## src/rtl/ldpc_llr_framer.sv

```systemverilog
// ldpc_llr_framer
//   Upstream stage of ldpc_decoder. Collects N channel LLR samples from a
//   valid/ready stream into the decoder's packed lambda frame, strobes
//   lambda_valid for one cycle, then stalls until the decoder signals done.
//   Frame delineation is checked against in_last; malformed frames are
//   dropped with a one-cycle frame_err strobe.
//
// Configuration macro:
//   LDPC_LLR_SAT_EN  defined   : in_data saturated to the LLR_W signed range
//                    undefined : in_data truncated to its low LLR_W bits
//
// Ports:
//   clk           in   clock, rising edge
//   rst_n         in   asynchronous active-low reset
//   in_valid      in   input sample valid
//   in_ready      out  framer can accept a sample (FILL state)
//   in_data       in   LLR_IN_W signed sample
//   in_last       in   final sample of a frame
//   lambda_valid  out  1-cycle strobe, lambda holds a complete frame
//   lambda        out  N*LLR_W packed frame, LLR k at [k*LLR_W +: LLR_W]
//   dec_done      in   decoder finished current frame (honoured in WAIT only)
//   busy          out  frame issued, waiting for dec_done
//   frame_err     out  1-cycle strobe, malformed frame dropped
//   frame_cnt     out  CNT_W count of issued frames, wraps

module ldpc_llr_framer #(
  parameter int N        = 12,
  parameter int LLR_W    = 6,
  parameter int LLR_IN_W = 8,
  parameter int CNT_W    = 16
) (
  input  logic                 clk,
  input  logic                 rst_n,
  input  logic                 in_valid,
  output logic                 in_ready,
  input  logic [LLR_IN_W-1:0]  in_data,
  input  logic                 in_last,
  output logic                 lambda_valid,
  output logic [N*LLR_W-1:0]   lambda,
  input  logic                 dec_done,
  output logic                 busy,
  output logic                 frame_err,
  output logic [CNT_W-1:0]     frame_cnt
);

  localparam int IDX_W = (N > 1) ? $clog2(N) : 1;
  localparam logic [IDX_W-1:0] LAST_IDX = IDX_W'(N - 1);

  typedef enum logic [1:0] {
    S_FILL  = 2'd0,
    S_ISSUE = 2'd1,
    S_WAIT  = 2'd2
  } state_t;

  state_t               state_q;
  logic [IDX_W-1:0]     idx_q;
  logic                 drop_q;
  logic                 in_ready_q;
  logic                 lambda_valid_q;
  logic                 busy_q;
  logic                 frame_err_q;
  logic [CNT_W-1:0]     frame_cnt_q;
  logic [N*LLR_W-1:0]   lambda_q;
  logic [LLR_W-1:0]     sample_d;
  logic                 beat;

  // Width conversion of the incoming sample.
`ifdef LDPC_LLR_SAT_EN
  localparam logic signed [LLR_IN_W-1:0] SAT_MAX = LLR_IN_W'((2 ** (LLR_W - 1)) - 1);
  localparam logic signed [LLR_IN_W-1:0] SAT_MIN = LLR_IN_W'(-(2 ** (LLR_W - 1)));

  always_comb begin
    sample_d = in_data[LLR_W-1:0];
    if ($signed(in_data) > SAT_MAX) begin
      sample_d = SAT_MAX[LLR_W-1:0];
    end else if ($signed(in_data) < SAT_MIN) begin
      sample_d = SAT_MIN[LLR_W-1:0];
    end
  end
`else
  logic unused_in_msbs;
  assign unused_in_msbs = ^in_data;

  always_comb begin
    sample_d = in_data[LLR_W-1:0];
  end
`endif

  assign beat = in_valid && in_ready_q;

  always_ff @(posedge clk or negedge rst_n) begin
    if (!rst_n) begin
      state_q        <= S_FILL;
      idx_q          <= '0;
      drop_q         <= 1'b0;
      in_ready_q     <= 1'b1;
      lambda_valid_q <= 1'b0;
      busy_q         <= 1'b0;
      frame_err_q    <= 1'b0;
      frame_cnt_q    <= '0;
      lambda_q       <= '0;
    end else begin
      lambda_valid_q <= 1'b0;
      frame_err_q    <= 1'b0;
      case (state_q)
        S_FILL: begin
          if (beat) begin
            if (drop_q) begin
              // Overlong frame: swallow beats up to and including in_last.
              if (in_last) begin
                drop_q <= 1'b0;
              end
            end else begin
              for (int unsigned k = 0; k < N; k++) begin
                if (idx_q == IDX_W'(k)) begin
                  lambda_q[k*LLR_W +: LLR_W] <= sample_d;
                end
              end
              if (idx_q == LAST_IDX) begin
                idx_q <= '0;
                if (in_last) begin
                  state_q        <= S_ISSUE;
                  in_ready_q     <= 1'b0;
                  lambda_valid_q <= 1'b1;
                end else begin
                  frame_err_q <= 1'b1;
                  drop_q      <= 1'b1;
                end
              end else if (in_last) begin
                idx_q       <= '0;
                frame_err_q <= 1'b1;
              end else begin
                idx_q <= idx_q + 1'b1;
              end
            end
          end
        end
        S_ISSUE: begin
          frame_cnt_q <= frame_cnt_q + 1'b1;
          busy_q      <= 1'b1;
          state_q     <= S_WAIT;
        end
        S_WAIT: begin
          if (dec_done) begin
            busy_q     <= 1'b0;
            in_ready_q <= 1'b1;
            state_q    <= S_FILL;
          end
        end
        default: begin
          state_q    <= S_FILL;
          idx_q      <= '0;
          drop_q     <= 1'b0;
          busy_q     <= 1'b0;
          in_ready_q <= 1'b1;
        end
      endcase
    end
  end

  assign in_ready     = in_ready_q;
  assign lambda_valid = lambda_valid_q;
  assign lambda       = lambda_q;
  assign busy         = busy_q;
  assign frame_err    = frame_err_q;
  assign frame_cnt    = frame_cnt_q;

endmodule

```

## config.mk

```make
export PLATFORM = ihp-sg13g2
export DESIGN_NAME = ldpc_llr_framer
export DESIGN_NICKNAME = d
export VERILOG_FILES = /design/src/rtl/ldpc_llr_framer.sv
export SDC_FILE = /design/constraint.sdc
export NUM_CORES = 1
export LEC_CHECK = 0
export ABC_AREA = 1
export BUFFER_PORTS_ARGS = -buffer_cell sg13g2_buf_4
export CAP_MARGIN = 20
export CORE_MARGIN = 30
export CORE_UTILIZATION = 53
export DETAILED_ROUTE_END_ITERATION = 10
export HOLD_SLACK_MARGIN = 0.05
export PLACE_DENSITY = 0.85
export SLEW_MARGIN = 20
export SYNTH_ARGS = -nofsm -noshare
export SYNTH_HDL_FRONTEND = slang
export SYNTH_SLANG_ARGS = --single-unit
```

## constraint.sdc

```tcl
create_clock -name clk -period 1.8 [get_ports clk]
set_input_delay 0.09 -clock clk [delete_from_list [all_inputs] [get_ports clk]]
set_output_delay 0.09 -clock clk [all_outputs]
set_load 0.005 [all_outputs]
```

Yosys cells after proc, flatten, opt, wreduce, memory -nomap -nowiden
Index checks and enable logic that the tools add are counted.
{"block": "totals", "ff_bits": 99, "input_bits": 13, "output_inout_bits": 92, "elab_cells": 98}
{"block": "op_classes", "n_addsub": 2, "eq_ne": 18, "muxes": 33, "n_bitwise": 4, "n_reduce_logical": 21}
{"operator": "$reduce_and A4 Y1", "count": 12}
{"operator": "$mux W1", "count": 19}
{"operator": "$add A16 B1 Y16 const B", "count": 1}
{"operator": "$eq A4 B3 Y1 const B", "count": 4}
{"operator": "$eq A4 B4 Y1 const B", "count": 4}
{"operator": "$mux W4", "count": 4}
{"operator": "$mux W2", "count": 5}
{"operator": "$ne A2 B2 Y1 const B", "count": 5}
{"operator": "$eq A4 B2 Y1 const B", "count": 2}
{"operator": "$pmux W4 S2", "count": 1}
{"operator": "$pmux W1 S3", "count": 2}
{"operator": "$pmux W2 S3", "count": 1}
{"operator": "$reduce_and A6 Y1", "count": 1}
{"operator": "$reduce_and A5 Y1", "count": 1}
{"operator": "$add A4 B1 Y4 const B", "count": 1}
{"operator": "$eq A4 B1 Y1 const B", "count": 1}
{"operator": "$logic_not A4 Y1", "count": 1}
{"operator": "$not A1 Y1", "count": 4}
{"operator": "$reduce_and A2 Y1", "count": 2}
{"operator": "$reduce_and A3 Y1", "count": 1}
{"operator": "$eq A2 B1 Y1 const B", "count": 1}
{"operator": "$eq A2 B2 Y1 const B", "count": 1}
{"operator": "$logic_not A2 Y1", "count": 1}
{"operator": "$pmux W1 S2", "count": 1}
{"operator": "other kinds (2)", "count": 2}

Logic depth before layout (Yosys ltp)
Gate-level depths: netlist of the first run.
{"block": "depth", "ltp_word": 6, "depth_mapped": 11, "ltp_nobuf": 10}

Least setup slack after synthesis of the first run
No wires, ideal clock.
{"block": "synth_path", "kind": "reg2reg", "from": "register state_q[1]", "to": "register frame_cnt_q[14] (netlist: frame_cnt[14])", "setup_ns": 0.123, "arrival_time_ns": 1.356, "required_ns": 1.677, "slack_ns": 0.321, "path_stages_with_launch": 10, "n_path_buf": 0, "period_less_slack_ns": 1.479, "cell_sequence": "dfrbpq_1 -> inv_4 -> nand2_2 -> nor2_2 -> nand4_1 -> nor3_2 -> nand4_1 -> nor3_2 -> nand3_1 -> xnor2_1"}
{"block": "synth_via", "elab_chain_len": 1}
{"item": "start, declared", "line_no": "55", "text": "state_t state_q;"}
{"item": "start signal, assigned", "line_no": "93", "text": "state_q <= S_FILL;"}
{"item": "start signal, assigned", "line_no": "122", "text": "state_q <= S_ISSUE;"}
{"item": "start signal, assigned", "line_no": "141", "text": "state_q <= S_WAIT;"}
{"item": "$eq A2 B1 Y1", "line_no": "105", "text": "case (state_q)"}
{"item": "end signal, assigned", "line_no": "139", "text": "frame_cnt_q <= frame_cnt_q + 1'b1;"}
{"item": "end, declared", "line_no": "62", "text": "logic [CNT_W-1:0] frame_cnt_q;"}
No other way between the ends.
A chain may end at the register's enable or synchronous reset.

Final worst setup path of the first run
Ends and elaborated chain as after synthesis.

==> reports/metrics.yaml, run 1 <==
run_status:
  status: "complete, but fails checks"
  violations: "fanout limit"
cells_and_area:
  multi_input_area_um2: 2030
  drive_gt1_share_pct: 23.8
  final_nets: 539
  area_growth_pct: 30.9
  design_area_um2: 9360
  seqCellArea_um2: 4850
  fillers: 576
  diodes: 0
timing:
  final-setup-viol-count: 0
  finalMaxSlewViolations: 0
  worst_slew_pin_slew_ps: 281
  fanout_violations: 1
  final_hold_viol_count: 0
  fin_crit_ps: 1590
  post-route-period-util_pct: 88.5
  clock_skew_ps: 3.91
  fmax_ghz: 0.628
  rsz0062_at_grt: "false"
  slew_headroom_pct: 88.8
  finalSetupTns_ps: 0
flow_run:
  drv_cap: 0
synth:
  synth_nets: 390
  synth_top_area_cell: "dfrbpq_1"
  synth.most_common_cell: "dfrbpq_1"
  yosys.area.top_type_share_pct: 67.8
  synthDistinctLibCells: 23
  synth_common_cells: "dfrbpq_1, nand2_1, o21ai_1, inv_1, buf_1"
  synth_top_flop_cell: "dfrbpq_1"
  syn_inst: 377
  yosys_warnings: 1
  ys_ff_latch: 99
  syn_area_um2: 7150
  synth_area_leaders: "dfrbpq_1, o21ai_1, nand2_1, buf_1, inv_1"
  ys_seq_area_share_pct: 67.8
  syn_avg_cell_area_um2: 19.0
die:
  initial_core_util_pct: 54.5
  die-width_um: 176
  die_y_um: 176
  die_area_um2: 31000
  rows: 30
  core_um2: 13100
  pin_count: 105
  tap_cells: 0
clock_network:
  cts.clk_slew.worst_paths_ps: 40
  cts_tree: "done"
  h-tree-depth: 4
  insertion_delay_ps: 330
  cts_sinks: 99
  cts_resized: 0
  clockRootBuffer: "buf_4"
  cts_buffers: 17
  clockBufferDepth: 2
power:
  seqPwrFrac_pct: 61.5
  switching_share_pct: 20.6
  power.net_switching_w: 0.00135
  internal_power_w: 0.00523
  ir_drop_mv: 6.57
  clkPwrFrac_pct: 18.7
  cellPowerDensity_nw_per_um2: 704
  p_leak_nw: 309
  pwr-share-comb_pct: 19.8
setup_path:
  critPathRequiredTime_ps: 2020
  r2r-end: "frame_cnt[14]"
  r2r-start: "state_q[1]"
  reg2reg_slack_ps: 210
  arrival_ps: 1810
  crit_chain: "inv_4 -> nand2_2 -> nor2_2 -> nand4_1 -> nor3_2 -> nand4_1 -> buf_2 -> nor3_2 -> nand3_1 -> xnor2_1"
  cpPeakStageDelay_ps: 220
  critPathMaxFanout: 5
  worst_setup_path_end_kind: "flop"
  crit_slowest_cell: "dfrbpq_1"
  crit_type: "flop to flop"
  critPathLaunchType: "flop"
  r2r_cells: 10
placement:
  place_area_um2: 8780
  dp_hpwl_um: 12800
  io_buffer_count: 102
  gp_congestion: 0.514
route:
  vias: 3214
  ant_nets: 0
  drt_wl_total_um: 16200
  wl_per_cell_um: 30.1
  drc_errors: 0
  via_per_inst: 5.99
  drt-initial-drc-count: 184
  firstDrtPassIters: 4
hold_path:
  hp-class: "primary input to flop"
  hp-start: "in_data[4]"
  hold_end: "lambda[58]"
  min_path_cells: 3
global_route:
  antenna_found_initial: 0
  grt_pass1_vias: 3165
  grt_pass1_wl_um: 23900
  grt_usage_pct: 7.02
  grt_max_degree: 17
  gr-total-overflow: 0
placed cells by master, fill, tap and decap left out:
cell type and n:
a21o_1 2, nor2_2 1, nand4_1 3, a21oi_1 9, xnor2_1 6, dfrbpq_1 99, buf_4 104, nand3_1 6
nor2b_1 7, inv_1 36, nor3_1 3, and2_1 1, nand2b_1 1, o21ai_1 79, nand2_1 94, a22oi_1 1
nand2_2 1, buf_8 16, dlygate4sd3_1 6, buf_1 37, nor3_2 2, or3_2 1, xor2_1 3, inv_4 1
nor2_1 15, buf_2 2, nand3b_1 1
sequential cells by signal (all words and copies together), names as in the netlist, 2 cells and up:
| name | count |
|---|---|
| state_q | 2 |
| idx_q | 4 |
| lambda | 72 |
| frame_cnt | 16 |
stage by stage:
step	total power (W)	std cells	utilization [%]	hold slack, ps	worst slack [ps]
after floorplan	0.00440	377	-	187	321
after global placement	0.00533	498	66.9	274	267
after detailed placement	0.00540	498	66.9	285	133
after CTS	0.00664	534	71.2	54.3	121
after global routing	0.00686	537	71.4	55.3	15.7
final	0.00659	537	71.4	60.0	207
layout make-up:
class | instances | area share, %
Inverter | 24 | 1.45
Sequential cell | 99 | 51.8
Multi-Input combinational cell | 236 | 21.7
Timing Repair Buffer | 148 | 20.1
Clock buffer | 17 | 4.19
Clock inverter | 13 | 0.756
power by group through the flow:
stage	Sequential (W)	Clock (W)	Combinational (W)
after floorplan	0.00403	0	0.000377
final	0.00405	0.00123	0.00130
after global placement	0.00406	0	0.00126
after CTS	0.00405	0.00126	0.00134
after global routing	0.00409	0.00133	0.00144
after detailed placement	0.00408	0	0.00132
cells by family after synthesis:
group	count (synthesis)	share of synthesized area [%]
compound gates	91	11.7
flops	99	67.8
simple gates	136	14.9
xor+xnor	9	1.83
buf+inv	42	3.73
worst max-delay path, delay by kind of cell (launching register included):
kind | cells | cell delay, ps
DFF | 1 | 220
and+or+nand+nor | 7 | 970
xor gates and xnor gates | 1 | 120
buffers and inverters | 2 | 160
worst max-delay path by stage:
stage               startpoint             to  slack [ps]  depth (start not counted)
floorplan           state_q[1]  frame_cnt[14]         320                          9
global placement    state_q[1]  frame_cnt[14]         270                          9
detailed placement  state_q[1]  frame_cnt[14]         130                          9
CTS                 state_q[1]  frame_cnt[14]         120                          9
global route          in_ready     lambda[27]          20                         10
finish              state_q[1]  frame_cnt[14]         210                         10
repair_timing:
action                                  in CTS  in global routing
endpoints found under the setup margin       0                  3
setup buffers                                0                  3
hold buffers                                 6                  0
endpoints found under the hold margin       18                  0
per-layer routing:
metal | part of all wire (%) | routed length, µm | up-vias | track usage (%)
Metal5 | 0 | 0 | - | 0
Metal4 | 2.7 | 442 | 0 | 0.115
Metal3 | 38 | 6130 | 94 | 9.47
Metal2 | 59 | 9610 | 1499 | 19.7
Metal1 | - | - | 1621 | -
Note: power is estimated with default switching activity, not from simulation.
==> inputs of run 2 (changes only) <==
- MAX_ROUTING_LAYER: not set -> Metal4
- clock period: 1.8 -> 1.5 ns (I/O delays scaled with it)
==> run 2 against run 1 <==
Compared with the run above: the flow still finishes with violations (fanout limit); sequential power is 20% higher; first-iteration DRC count fell by 18%; largest power group unchanged; final cell count increased by 3.7%; non-clock buffer count up 20.
==> reports/metrics.yaml, run 2 (synthesis results as in run 1) <==
cells_and_area:
  area_growth_pct: 33.7
  final_nets: 559  # +3.7%
  layout_commonest_cell: "buf_4"
  final_cells: 557  # +3.7%
  post-route-util_pct: 72.9  # +1.5 points
  final_cell_mix: "buf_4, dfrbpq_1, nand2_1"
  largest_reg_flops: 72  # unchanged
  diodes: 0  # unchanged
  drive_gt1_share_pct: 23.5  # -0.32 points
timing:
  rsz0062_at_grt: "true"
  whs_ps: 105  # +44.6 ps
  post-route-period-util_pct: 97.8  # +9.3 points
  fanout_violations: 1  # unchanged
  fmax_ghz: 0.682  # +8.6%
  final-setup-viol-count: 0  # unchanged
  slew_headroom_pct: 89.0  # +0.19 points
  fin_crit_ps: 1470  # -126 ps
  finalMaxSlewViolations: 0  # unchanged
  final_hold_viol_count: 0  # unchanged
  clock_skew_ps: 3.24  # -0.668 ps
  worst_slew_pin_slew_ps: 276  # -4.79 ps
die:
  core_um2: 13100  # unchanged
  pin_count: 105  # unchanged
  tap_cells: 0  # unchanged
  rows: 30  # unchanged
  die-width_um: 176  # unchanged
  die_y_um: 176  # unchanged
  initial_core_util_pct: 54.5  # unchanged
  die_area_um2: 31000  # unchanged
placement:
  gp_congestion: 0.639  # +24%
  io_buffer_count: 102  # unchanged
  dp_hpwl_um: 12900  # +0.48%
  dp_cells: 508  # +2.0%
clock_network:
  insertion_delay_ps: 340  # about the same
  cts.clk_slew.worst_paths_ps: 40  # about the same
  clockRootBuffer: "buf_4"
  h-tree-depth: 4  # unchanged
  cts_buffers: 17  # unchanged
  clockBufferDepth: 2  # unchanged
  cts_tree: "done"
  cts_sinks: 99  # unchanged
global_route:
  grt_max_degree: 17  # unchanged
  grt_usage_pct: 9.72  # +2.7 points
  antenna_found_initial: 0  # unchanged
  metal4_usage_pct: 0.129  # +0.014 points
  grt_use_metal3_pct: 9.75  # +0.28 points
  grt_pass1_wl_um: 24100  # +0.63%
  globalRoutemetal2Util_pct: 19.3  # -0.42 points
  grt_pass1_vias: 3283  # +3.7%
  top_usage_layer: "Metal2"
  gr-total-overflow: 0  # unchanged
power:
  p_leak_nw: 302  # -2.4%
  ir_drop_mv: 9.17  # +39%
  cellPowerDensity_nw_per_um2: 830  # +18%
hold_path:
  hp-start: "in_data[5]"
  hold_end: "lambda[71]"
  hp-class: "primary input to flop"
  min_path_cells: 3  # unchanged
run_status:
  status: "complete, but fails checks"
  violations: "fanout limit"
route:
  ant_nets: 0  # unchanged
  vias: 3239  # +0.78%
  drt-initial-drc-count: 151  # -18%
  wl_per_cell_um: 29.6  # -1.9%
  via_per_inst: 5.82  # -2.8%
  drt_wl_total_um: 16500  # +1.8%
  firstDrtPassIters: 4  # unchanged
  drc_errors: 0  # unchanged
setup_path:
  r2r-end: "frame_cnt[14]"
  crit_type: "flop to flop"
  r2r_cells: 9  # -1
  worst_setup_path_end_kind: "flop"
  critPathLaunchType: "flop"
  arrival_ps: 1680  # -130 ps
  critPathRequiredTime_ps: 1720  # -300 ps
  r2r-start: "state_q[1]"
  reg2reg_slack_ps: 30  # -170 ps
  critPathMaxFanout: 5  # unchanged
flow_run:
  drv_cap: 0  # unchanged
run 2: cell types whose count changed in the layout (fill, tap and decap cells not counted):
cell           previous run  this run
buf_1                    37        55
buf_2                     2         0
buf_4                   104       105
dfrbpq_1                 99        98
dfrbpq_2                  0         1
dlygate4sd3_1             6         9
nor2_1                   15        14
nor2_2                    1         2
nor3_1                    3         1
nor3_2                    2         4
run 2: stage by stage:
stage | TNS [ps] | power (W) | worst slack (ps) | area [µm²]
2_1_floorplan | 0 | 0.00528 | 21.5 | 7150
3_3_place_gp | 0 | 0.00640 | 117 | 8860
3_5_place_dp | 0 | 0.00649 | 38.3 | 8860
4_1_cts | 0 | 0.00798 | 36.6 | 9470
5_1_grt | -300 | 0.00826 | -93.3 | 9560
6_report | 0 | 0.00794 | 33.1 | 9560
run 2: critical path, stage by stage (launching register included):
cell and delay, ps:
dfrbpq_2 200, inv_4 30, nand2_2 80, nor2_2 90
nand4_1 150, nor3_2 130, nand4_1 170, nor3_2 200
nand3_1 160, xnor2_1 130
run 2: final cells by class:
cell class	instances	area, µm²
inverters	24	136
multi-input cells	236	2050
flip-flops and latches	99	4850
clock buffers	17	392
repair buffers	168	2060
clock inverters	13	70.8
fillers	556	3560
run 2: how the worst max path moves through the flow:
stage                    start       endpoint
finish              state_q[1]  frame_cnt[14]
global route        state_q[1]  frame_cnt[14]
CTS                 state_q[1]  frame_cnt[14]
detailed placement  state_q[1]  frame_cnt[14]
global placement    state_q[1]  frame_cnt[14]
floorplan           state_q[1]  frame_cnt[14]
run 2: timing repair:
action                                  in CTS  in global routing
hold buffers                                 9                  0
setup buffers                                0                 10
endpoints found under the setup margin       0                 16
resized for setup                            0                  4
hold endpoints to repair                    29                  0
run 2: power by group:
part / total, W / internal [W] / switching [W]
clock network: 0.00148 / 0.000831 / 0.000645
registers: 0.00486 / 0.00457 / 0.000282
logic: 0.00160 / 0.000897 / 0.000707
total: 0.00794 / 0.00630 / 0.00163
run 2: layer usage:
metal,vias to the layer above,share of wire (%),routed length [µm]
Metal3,59,38,6190
Metal1,1663,-,-
Metal5,-,0,0
Metal4,0,2.3,382
Metal2,1517,60,9890
